$ cat src/rtl/dma_channel_scheduler.sv
// ---------------------------------------------------------------------------
// dma_channel_scheduler
//
// Purpose:
//   Multi-channel front end for a single-port memory copy engine. Each of NCH
//   requesters posts a copy descriptor (source, destination, word count). A
//   round-robin arbiter hands the shared memory port to one channel at a time.
//   The granted copy runs as alternating READ/WRITE cycles, one word each.
//   When the copy finishes, the owning channel gets a one-cycle done pulse.
//
// Ports:
//   clk        in   1        clock, rising edge
//   rst        in   1        synchronous reset, active high
//   ch_req     in   NCH      per-channel request pulse (descriptor sampled same edge)
//   ch_src     in   NCH*AW   per-channel source start address, channel i at [i*AW +: AW]
//   ch_dst     in   NCH*AW   per-channel destination start address
//   ch_len     in   NCH*LW   per-channel word count (0 allowed)
//   ch_grant   out  NCH      one-hot owner of the memory port
//   ch_done    out  NCH      one-cycle completion pulse
//   busy       out  1        scheduler not idle
//   mem_addr   out  AW       memory address
//   mem_wdata  out  DW       memory write data
//   mem_rdata  in   DW       memory read data (combinational from mem_addr)
//   mem_ce_n   out  1        chip enable, active low
//   mem_we_n   out  1        write enable, active low
//
// Handshake:
//   ch_req[i] is a pulse, not a valid/ready pair. It is accepted on the edge
//   where it is seen only if channel i has no pending descriptor and does not
//   currently own the port (this includes its DONE cycle). Otherwise it is
//   dropped silently. The requester sees acceptance indirectly, through
//   ch_grant and ch_done.
// ---------------------------------------------------------------------------
module dma_channel_scheduler #(
  parameter int NCH = 4,
  parameter int AW  = 4,
  parameter int DW  = 8,
  parameter int LW  = 4
) (
  input  logic              clk,
  input  logic              rst,
  input  logic [NCH-1:0]    ch_req,
  input  logic [NCH*AW-1:0] ch_src,
  input  logic [NCH*AW-1:0] ch_dst,
  input  logic [NCH*LW-1:0] ch_len,
  output logic [NCH-1:0]    ch_grant,
  output logic [NCH-1:0]    ch_done,
  output logic              busy,
  output logic [AW-1:0]     mem_addr,
  output logic [DW-1:0]     mem_wdata,
  input  logic [DW-1:0]     mem_rdata,
  output logic              mem_ce_n,
  output logic              mem_we_n
);

  localparam int IW = (NCH > 1) ? $clog2(NCH) : 1;

  localparam logic [1:0] S_IDLE  = 2'd0;
  localparam logic [1:0] S_READ  = 2'd1;
  localparam logic [1:0] S_WRITE = 2'd2;
  localparam logic [1:0] S_DONE  = 2'd3;

  // FSM and arbitration state
  logic [1:0]        state_q,      state_d;
  logic [NCH-1:0]    pending_q,    pending_d;
  logic [NCH-1:0]    grant_q,      grant_d;
  logic [IW-1:0]     rr_q,         rr_d;

  // Per-channel descriptors latched at request time
  logic [NCH*AW-1:0] desc_src_q,   desc_src_d;
  logic [NCH*AW-1:0] desc_dst_q,   desc_dst_d;
  logic [NCH*LW-1:0] desc_len_q,   desc_len_d;

  // Working copy of the active transfer
  logic [AW-1:0]     cur_src_q,    cur_src_d;
  logic [AW-1:0]     cur_dst_q,    cur_dst_d;
  logic [LW-1:0]     cur_cnt_q,    cur_cnt_d;
  logic [DW-1:0]     data_q,       data_d;

  // Last driven address/data. These let mem_addr and mem_wdata hold their
  // values outside READ/WRITE without a separate output register per state.
  logic [AW-1:0]     addr_hold_q;
  logic [DW-1:0]     wdata_hold_q;

  // Round-robin winner search: start one past the last winner and wrap.
  logic              win_found;
  logic [IW-1:0]     win_idx;
  logic [IW-1:0]     cand;

  always_comb begin
    win_found = 1'b0;
    win_idx   = '0;
    cand      = '0;
    for (int k = 1; k <= NCH; k++) begin
      cand = IW'((int'(rr_q) + k) % NCH);
      if (!win_found && pending_q[cand]) begin
        win_found = 1'b1;
        win_idx   = cand;
      end
    end
  end

  // Next-state logic
  always_comb begin
    state_d    = state_q;
    pending_d  = pending_q;
    grant_d    = grant_q;
    rr_d       = rr_q;
    desc_src_d = desc_src_q;
    desc_dst_d = desc_dst_q;
    desc_len_d = desc_len_q;
    cur_src_d  = cur_src_q;
    cur_dst_d  = cur_dst_q;
    cur_cnt_d  = cur_cnt_q;
    data_d     = data_q;

    // Request capture uses the registered pending/grant. A channel that wins
    // on this same edge still has pending_q set, so its own request is dropped.
    for (int i = 0; i < NCH; i++) begin
      if (ch_req[i] && !pending_q[i] && !grant_q[i]) begin
        pending_d[i]               = 1'b1;
        desc_src_d[i*AW +: AW]     = ch_src[i*AW +: AW];
        desc_dst_d[i*AW +: AW]     = ch_dst[i*AW +: AW];
        desc_len_d[i*LW +: LW]     = ch_len[i*LW +: LW];
      end
    end

    case (state_q)
      S_IDLE: begin
        if (win_found) begin
          pending_d[win_idx] = 1'b0;
          cur_src_d          = desc_src_q[int'(win_idx)*AW +: AW];
          cur_dst_d          = desc_dst_q[int'(win_idx)*AW +: AW];
          cur_cnt_d          = desc_len_q[int'(win_idx)*LW +: LW];
          grant_d            = '0;
          grant_d[win_idx]   = 1'b1;
          rr_d               = win_idx;
          // A zero-length descriptor skips straight to its done pulse.
          if (desc_len_q[int'(win_idx)*LW +: LW] == '0) begin
            state_d = S_DONE;
          end else begin
            state_d = S_READ;
          end
        end
      end
      S_READ: begin
        data_d  = mem_rdata;
        state_d = S_WRITE;
      end
      S_WRITE: begin
        // Addresses wrap silently modulo 2^AW.
        cur_src_d = cur_src_q + AW'(1);
        cur_dst_d = cur_dst_q + AW'(1);
        cur_cnt_d = cur_cnt_q - LW'(1);
        if (cur_cnt_q == LW'(1)) begin
          state_d = S_DONE;
        end else begin
          state_d = S_READ;
        end
      end
      S_DONE: begin
        grant_d = '0;
        state_d = S_IDLE;
      end
      default: begin
        state_d = S_IDLE;
      end
    endcase
  end

  // Output decode, from registered state only
  always_comb begin
    busy     = (state_q != S_IDLE);
    ch_grant = grant_q;
    ch_done  = (state_q == S_DONE) ? grant_q : '0;
    mem_ce_n = !((state_q == S_READ) || (state_q == S_WRITE));
    mem_we_n = (state_q != S_WRITE);
    case (state_q)
      S_READ:  mem_addr = cur_src_q;
      S_WRITE: mem_addr = cur_dst_q;
      default: mem_addr = addr_hold_q;
    endcase
    mem_wdata = (state_q == S_WRITE) ? data_q : wdata_hold_q;
  end

  always_ff @(posedge clk) begin
    if (rst) begin
      state_q      <= S_IDLE;
      pending_q    <= '0;
      grant_q      <= '0;
      rr_q         <= IW'(NCH - 1);
      desc_src_q   <= '0;
      desc_dst_q   <= '0;
      desc_len_q   <= '0;
      cur_src_q    <= '0;
      cur_dst_q    <= '0;
      cur_cnt_q    <= '0;
      data_q       <= '0;
      addr_hold_q  <= '0;
      wdata_hold_q <= '0;
    end else begin
      state_q      <= state_d;
      pending_q    <= pending_d;
      grant_q      <= grant_d;
      rr_q         <= rr_d;
      desc_src_q   <= desc_src_d;
      desc_dst_q   <= desc_dst_d;
      desc_len_q   <= desc_len_d;
      cur_src_q    <= cur_src_d;
      cur_dst_q    <= cur_dst_d;
      cur_cnt_q    <= cur_cnt_d;
      data_q       <= data_d;
      addr_hold_q  <= mem_addr;
      wdata_hold_q <= mem_wdata;
    end
  end

endmodule
$ cat config.mk
export PLATFORM = ihp-sg13g2
export DESIGN_NAME = dma_channel_scheduler
export DESIGN_NICKNAME = d
export VERILOG_FILES = /design/src/rtl/dma_channel_scheduler.sv
export SDC_FILE = /design/constraint.sdc
export NUM_CORES = 1
export LEC_CHECK = 0
export BUFFER_PORTS_ARGS = -buffer_cell sg13g2_buf_2
export CAP_MARGIN = 20
export CORE_MARGIN = 24
export CORE_UTILIZATION = 40
export CTS_CLUSTER_SIZE = 5
export DETAILED_ROUTE_END_ITERATION = 16
export GPL_ROUTABILITY_DRIVEN = 0
export HOLD_SLACK_MARGIN = 0.08
export PLACE_DENSITY = 0.68
export SLEW_MARGIN = 20
export SYNTH_ARGS = -nofsm -noshare
export SYNTH_HDL_FRONTEND = slang
export SYNTH_SLANG_ARGS = --single-unit
$ cat constraint.sdc
create_clock -name clk -period 1.7 [get_ports clk]
set_input_delay 0.085 -clock clk [delete_from_list [all_inputs] [get_ports clk]]
set_output_delay 0.085 -clock clk [all_outputs]
set_load 0.1 [all_outputs]
==> key figures, run 1 <==
Finish
  • Number of nets in the layout: 810
  • Total area of sequential cells: 4510 um^2
  • Number of fillers in the final layout: 1,063
  • Most frequent cells in the layout: nand2_1, dfrbpq_1, tiehi
  • Most common cell after layout, fill and taps aside: nand2_1
  • Utilization of the core after routing: 57.1%
  • Number of antenna repair diodes: 0
  • Layout overhead on the synthesized area: 37.7%
  • Proportion of layout cells with a drive suffix above 1: 14.8%
  • Area of combinational cells with multiple inputs: approximately 3500 um^2
  • Count of non-filler cells in the finished layout: 750

Setup path
  • Cell-by-cell listing of the critical path: nand2_1, a21o_1, a221oi_1, buf_4, mux4_1, or4_1, a221oi_1
  • Critical Path Slowest Stage Cell: mux4_1
  • Critical path class: flop to flop
  • Largest driver fanout on the critical path: 8
  • Required time at the endpoint of the critical path: 1.85 ns
  • Worst setup SP type: flop
  • Worst path max stage delay: 0.26 ns
  • Arrival time at the worst endpoint: 1.78 ns
  • Most common cell type on the critical path: a221oi_1
  • Depth of the worst register-to-register path: 7
  • Critical path capture point type: flop

GRT
  • Via count of the first global-routing pass: 4,283
  • Maximum number of pins on one net before global-route repair: 17
  • Wire length of the first global-routing pass: 29,000 um
  • Global router's overall resource usage: 6.85%
  • Remaining Overflow, GRT: 0
  • Number of antenna violations at the first check in global routing: 0

Detailed routing
  • DRT Wirelength: 18,700 um
  • DR pass1 iterations: 4
  • DRC violations left: 0
  • Antenna violation net count after detailed routing: 0
  • Number of DRC markers after the initial detailed-route iteration: 172
  • Via density per instance: 5.46
  • Vias post-DR: 4,097
  • Average wire length per cell after detail routing: 24.9 um

Placed design
  • IO Port Bufs: 84
  • Total instance count after detailed placement: 669
  • HPWL after DPL: 14,500 um

Synth
  • Average instance area after synthesis: around 17 um^2
  • Register bit total from synthesis: 92
  • Post-Syn Instances: 490
  • Sequential-to-total area share from yosys stat: 53.6%
  • Number of synthesis warnings: 1
  • Post-synthesis cell area: 8410 um^2
  • Count of different cell masters after synthesis: 29

Outcome
  • Run status: finished, violations left
  • Violations in the final reports: fanout limit

Power
  • Maximum resistive drop on vdd: 12.2 mV
  • Switching component of the power: 2.64 mW
  • Switching part of the total: just under 30%
  • Relative contribution of combinational cells to total power: 34.1%
  • P_int: 6.29 mW
  • Static Leakage: roughly 630 nW
  • Sequential share of power: approximately 43%
  • Power density over the cells: 771 nW/um^2
  • Part of the power in the clock network: 23.1%

Die
  • Number of top-level pins: 85
  • Floorplan core area: 20,300 um^2
  • Area of the die: 37,200 um^2
  • Standard-cell rows: 37
  • Initial Utilization: between 40 and 50%
  • DIE HEIGHT: 193 um
  • Well-Tap Cells: 0
  • Die Span X: 193 um

STA
  • Number of max-slew violations in the final report: 0
  • Headroom to the max-slew limit: 80.8%
  • Final setup skew: 0.00876 ns
  • Max frequency: 0.617 GHz
  • Final setup violating endpoints: 0
  • Min cycle time layout: 1.62 ns
  • Final hold violation count: 0
  • Period Utilization, post-route: a little over nine tenths
  • Number of max-fanout violations in the final report: 1
  • Setup tns final: 0 ns
  • Transition time of the tightest slew-check pin: a little under 0.5 ns

Clocking
  • Number of buffers inserted during clock tree synthesis: 17
  • Maximum buffer depth of the clock tree: 2
  • Number of H-tree branching levels: 4
  • Clk sink count: between 90 and 100
  • Clock tree from TritonCTS: built
  • Master cell of the clock root buffer: buf_8
  • Clock transition time at the flip-flop clock pins of the worst setup and hold paths: 0.03 ns
  • Later-pin clock latency in the skew report: 0.30 ns

Hold path
  • Class of the tightest hold or removal check: input port to flop
  • Cell count of the worst hold path: 4

Job
  • Max-cap violations: 0
cells by family after synthesis:
| kind of cell | share of synthesized area, % |
|---|---|
| DFF | 53.6 |
| xor gates and xnor gates | 0.518 |
| buffers and inverters | 4.81 |
| muxes | 8.48 |
| other | 0.0863 |
| and+or+nand+nor | 20.4 |
| AOI/OAI and AO/OA | 12.1 |
layer usage:
metal	track usage, %	wire length, um	vias up
Metal1	-	-	2165
Metal2	17.2	10000	1848
Metal3	10.9	8280	82
Metal4	0	351	2
Metal5	0	13	-
flip-flops by register name, summed over array words and instances (netlist names):
register,count
cur_dst_q,4
addr_hold_q,4
cur_cnt_q,4
wdata_hold_q,8
rr_q,2
cur_src_q,4
desc_src_q,16
pending_q,4
desc_dst_q,16
state_q,2
desc_len_q,16
data_q,8
ch_grant,4
metrics by stage:
| step | power [mW] | hold WS [ns] | instance area (um^2) | setup slack (ns) |
|---|---|---|---|---|
| floorplan | 6.15 | 0.191 | 9070 | 0.176 |
| global placement | 6.69 | 0.257 | 9800 | 0.140 |
| detailed placement | 6.76 | 0.260 | 9800 | 0.0741 |
| CTS | 8.93 | 0.0827 | 11500 | 0.0522 |
| global route | 9.31 | 0.106 | 11600 | -0.00240 |
| finish | 8.93 | 0.0951 | 11600 | 0.0782 |
timing repair:
item	in CTS	in global routing
hold buffers	59	0
resized for setup	0	8
setup buffers	0	1
setup endpoints to repair	0	14
endpoints found under the hold margin	60	0
synthesized netlist by cell type:
cell | n | share of area (%)
and2_1 | 11 | 1.2
a21oi_1 | 74 | 8.0
buf_8 | 4 | 1.1
xnor2_1 | 2 | 0.35
nand3b_1 | 1 | 0.15
a221oi_1 | 8 | 1.4
mux4_1 | 13 | 5.9
a22oi_1 | 8 | 1.0
inv_1 | 10 | 0.65
nor2b_2 | 1 | 0.15
nand2_1 | 129 | 11
buf_1 | 25 | 2.2
nor4_1 | 3 | 0.39
a21oi_2 | 1 | 0.17
or4_1 | 1 | 0.17
o21ai_1 | 10 | 1.1
a21o_1 | 3 | 0.45
nand2b_1 | 17 | 1.8
nand3_1 | 5 | 0.54
tiehi | 1 | 0.086
xor2_1 | 1 | 0.17
mux2_1 | 12 | 2.6
nor2b_1 | 14 | 1.5
dfrbpq_1 | 92 | 54
nor3_1 | 3 | 0.32
buf_4 | 2 | 0.35
buf_2 | 5 | 0.54
nor2_1 | 30 | 2.6
or2_1 | 4 | 0.43
cell type report:
type / count / area share (%)
Inverter: 10 / 0.470
Multi-Input combinational cell: 351 / 30.2
Clock inverter: 4 / 0.188
Timing Repair Buffer: 184 / 18.0
Sequential cell: 92 / 38.9
Clock buffer: 17 / 6.47
Tie cell: 92 / 5.77
power groups by stage:
stage | Clock (mW) | Sequential (mW) | Combinational [mW]
after global routing | 2.17 | 3.86 | 3.27
after floorplan | 0 | 3.84 | 2.31
after detailed placement | 0 | 3.84 | 2.91
after CTS | 2.10 | 3.82 | 3.01
final | 2.07 | 3.82 | 3.04
after global placement | 0 | 3.83 | 2.85
critical path, delay by kind of cell, from the launching register on:
kind,cells,cell delay (ns)
compound gates,3,0.48
buf+inv,1,0.21
flops,1,0.25
mux,1,0.26
simple gates,2,0.28
path summary, 6_finish.rpt:
| path | startpoint | endpoint | slack (ns) |
|---|---|---|---|
| setup / recovery | rr_q[1] | state_q[1] | 0.08 |
| hold / removal | ch_req[0] | desc_src_q[0] | 0.1 |
| setup reg to reg | rr_q[1] | state_q[1] | 0.08 |
| hold reg to reg | data_q[2] | data_q[2] | 0.30 |
Note: power is estimated with default switching activity, not from simulation.
==> run 2: changes to the inputs <==
- CELL_PAD_IN_SITES_DETAIL_PLACEMENT: unset -> 1
- CELL_PAD_IN_SITES_GLOBAL_PLACEMENT: unset -> 1
- MAX_ROUTING_LAYER: unset -> Metal4
- PLACE_DENSITY: 0.68 -> 0.81
==> key figures, run 2 (synthesized netlist as in run 1, its figures left out) <==
Setup path
  • Depth of the worst register-to-register path: 8 (+1)
  • Terminus of the critical flop-to-flop path: state_q[1]
  • Flop2flop setup slack: 0.08 ns (about the same)
  • Critical path class: flop to flop
  • Startpoint of the lowest-slack register-to-register path: pending_q[1]
  • Worst setup SP type: flop
  • Largest driver fanout on the critical path: 6 (-2)
  • Arrival time at the worst endpoint: 1.77 ns (about the same)
  • Required time at the endpoint of the critical path: 1.85 ns (about the same)
  • Critical path capture point type: flop

Die
  • Initial Utilization: 41.5% (unchanged)
  • DIE HEIGHT: 193 um (unchanged)
  • Number of top-level pins: 85 (unchanged)
  • Area of the die: 37,200 um^2 (unchanged)
  • Well-Tap Cells: 0 (unchanged)
  • Die Span X: 193 um (unchanged)
  • Standard-cell rows: 37 (unchanged)
  • Floorplan core area: 20,300 um^2 (unchanged)

Detailed routing
  • Via density per instance: 5.64 (+3.3%)
  • DRC violations left: 0 (unchanged)
  • Number of DRC markers after the initial detailed-route iteration: 238 (+38%)
  • Vias post-DR: 4,304 (+5.1%)
  • Antenna violation net count after detailed routing: 0 (unchanged)
  • Average wire length per cell after detail routing: 28.9 um (+16%)
  • Metal4 layer wire length in the routed design: 914 um (+160%)
  • Wire length on Metal2: 12,300 um (+23%)
  • DRT Wirelength: 22,000 um (+18%)
  • DR WL Metal3: 8810 um (+6.4%)
  • DR pass1 iterations: 4 (unchanged)

Clocking
  • Clock tree from TritonCTS: built
  • Number of buffers inserted during clock tree synthesis: 17 (unchanged)
  • Maximum buffer depth of the clock tree: 2 (unchanged)
  • Clock transition time at the flip-flop clock pins of the worst setup and hold paths: 0.03 ns (about the same)
  • Number of H-tree branching levels: 4 (unchanged)
  • Master cell of the clock root buffer: buf_8
  • Clk sink count: 92 (unchanged)
  • Later-pin clock latency in the skew report: 0.30 ns (about the same)

STA
  • Period Utilization, post-route: 95.0% (-0.39 points)
  • Headroom to the max-slew limit: 82.3% (+1.6 points)
  • PnR worst setup slack: 0.0849 ns (+0.00665 ns)
  • Transition time of the tightest slew-check pin: 0.443 ns (-0.0399 ns)
  • Min cycle time layout: 1.62 ns (-0.00665 ns)
  • Max frequency: 0.619 GHz (+0.41%)
  • Final setup violating endpoints: 0 (unchanged)
  • Number of max-fanout violations in the final report: 1 (unchanged)
  • Number of max-slew violations in the final report: 0 (unchanged)
  • Final hold violation count: 0 (unchanged)
  • Final setup skew: 0.00534 ns (-0.00342 ns)

Job
  • Max-cap violations: 0 (unchanged)

GRT
  • Wire length of the first global-routing pass: 33,700 um (+16%)
  • Maximum number of pins on one net before global-route repair: 17 (unchanged)
  • Via count of the first global-routing pass: 4,674 (+9.1%)
  • Number of antenna violations at the first check in global routing: 0 (unchanged)
  • Global router's overall resource usage: 11.2% (+4.4 points)
  • Remaining Overflow, GRT: 0 (unchanged)

Placed design
  • Pre-CTS worst setup slack: 0.0234 ns (-0.0506 ns)
  • Area after detailed placement: 9820 um^2 (+0.19%)
  • HPWL after DPL: 15,400 um (+6.5%)
  • IO Port Bufs: 84 (unchanged)

Finish
  • Layout overhead on the synthesized area: 38.8%
  • Most common cell after layout, fill and taps aside: nand2_1
  • Proportion of layout cells with a drive suffix above 1: 15.2% (+0.40 points)
  • Most frequent cells in the layout: nand2_1, tiehi, buf_2
  • Number of antenna repair diodes: 0 (unchanged)
  • Registers with the most flip-flops: desc_dst_q: 16 flops, desc_len_q: 16 flops, desc_src_q: 16 flops
  • Number of nets in the layout: 823 (+1.6%)
  • Design Area, Final: 11,700 um^2 (+0.81%)

Hold path
  • Cell count of the worst hold path: 4 (unchanged)
  • Class of the tightest hold or removal check: input port to flop
  • Hold wc startpoint: ch_req[1]
  • Worst hold path endpoint: desc_src_q[4]

Power
  • Maximum resistive drop on vdd: 16.1 mV (+32%)
  • Power density over the cells: 780 nW/um^2 (+1.1%)
  • Static Leakage: 540 nW (-14%)
  • Power after layout: 9.11 mW (+2.0%)

Outcome
  • Violations in the final reports: fanout limit
  • Run status: finished, violations left
-- run 2: changes by cell type in the layout (fill, tap and decap cells not counted), moves of 2 or more --
| cell | delta |
|---|---|
| buf_1 | +9 |
| buf_2 | +7 |
| buf_4 | -5 |
| dfrbpq_1 | -3 |
| dfrbpq_2 | +3 |
| dlygate4sd3_1 | +2 |
-- run 2: worst max-delay path: stages, from the launching register on --
cell and delay, ns:
dfrbpq_2 0.20, nor2b_2 0.10, a21o_1 0.12, a221oi_1 0.21
buf_4 0.20, buf_8 0.09, mux4_1 0.21, or4_1 0.19
a221oi_1 0.13
-- run 2: layer usage --
layer   track usage, %  up-vias  part of all wire (%)
Metal5               -        -                     0
Metal4           0.374        0                   4.1
Metal3            12.0       99                    40
Metal2            21.2     2012                    56
Metal1               -     2193                     -
-- run 2: worst max-delay path by stage --
| stage | slack (ns) | to | depth (start not counted) | startpoint |
|---|---|---|---|---|
| final | 0.08 | state_q[1] | 8 | pending_q[1] |
| after global routing | -0.02 | state_q[1] | 8 | pending_q[0] |
| after CTS | 0.04 | state_q[1] | 8 | pending_q[1] |
| after detailed placement | 0.02 | cur_dst_q[3] | 9 | pending_q[0] |
| after global placement | 0.15 | cur_dst_q[3] | 9 | pending_q[0] |
| after floorplan | 0.18 | addr_hold_q[0] | 5 | state_q[1] |
-- run 2: stage by stage --
step	setup TNS [ns]	hold slack, ns	std cells	utilization, %
3_3_place_gp	0	0.255	673	48.4
5_1_grt	-0.0405	0.123	763	57.6
4_1_cts	0	0.0848	758	57.4
3_5_place_dp	0	0.260	673	48.4
6_report	0	0.121	763	57.6
2_1_floorplan	0	0.191	581	-
-- run 2: layout make-up --
type | count | area, um^2
timing repair buffer | 197 | 2170
clock buffer | 17 | 749
sequential | 92 | 4510
inverter | 10 | 54.4
fill | 1325 | 8600
tie | 92 | 668
multi-input combinational | 351 | 3490
clock inverter | 4 | 21.8
-- run 2: timing repair --
action                                  in CTS  in global routing
hold buffers                                61                  0
pin swaps                                    1                  1
setup buffers                                3                  5
resized for setup                            4                  3
hold endpoints to repair                    60                  0
endpoints found under the setup margin       4                  5
-- run 2: power breakdown --
part	switching [mW]	internal, mW
sequential	0.264	3.56
clock	0.673	1.41
combinational	1.82	1.38
total	2.75	6.35
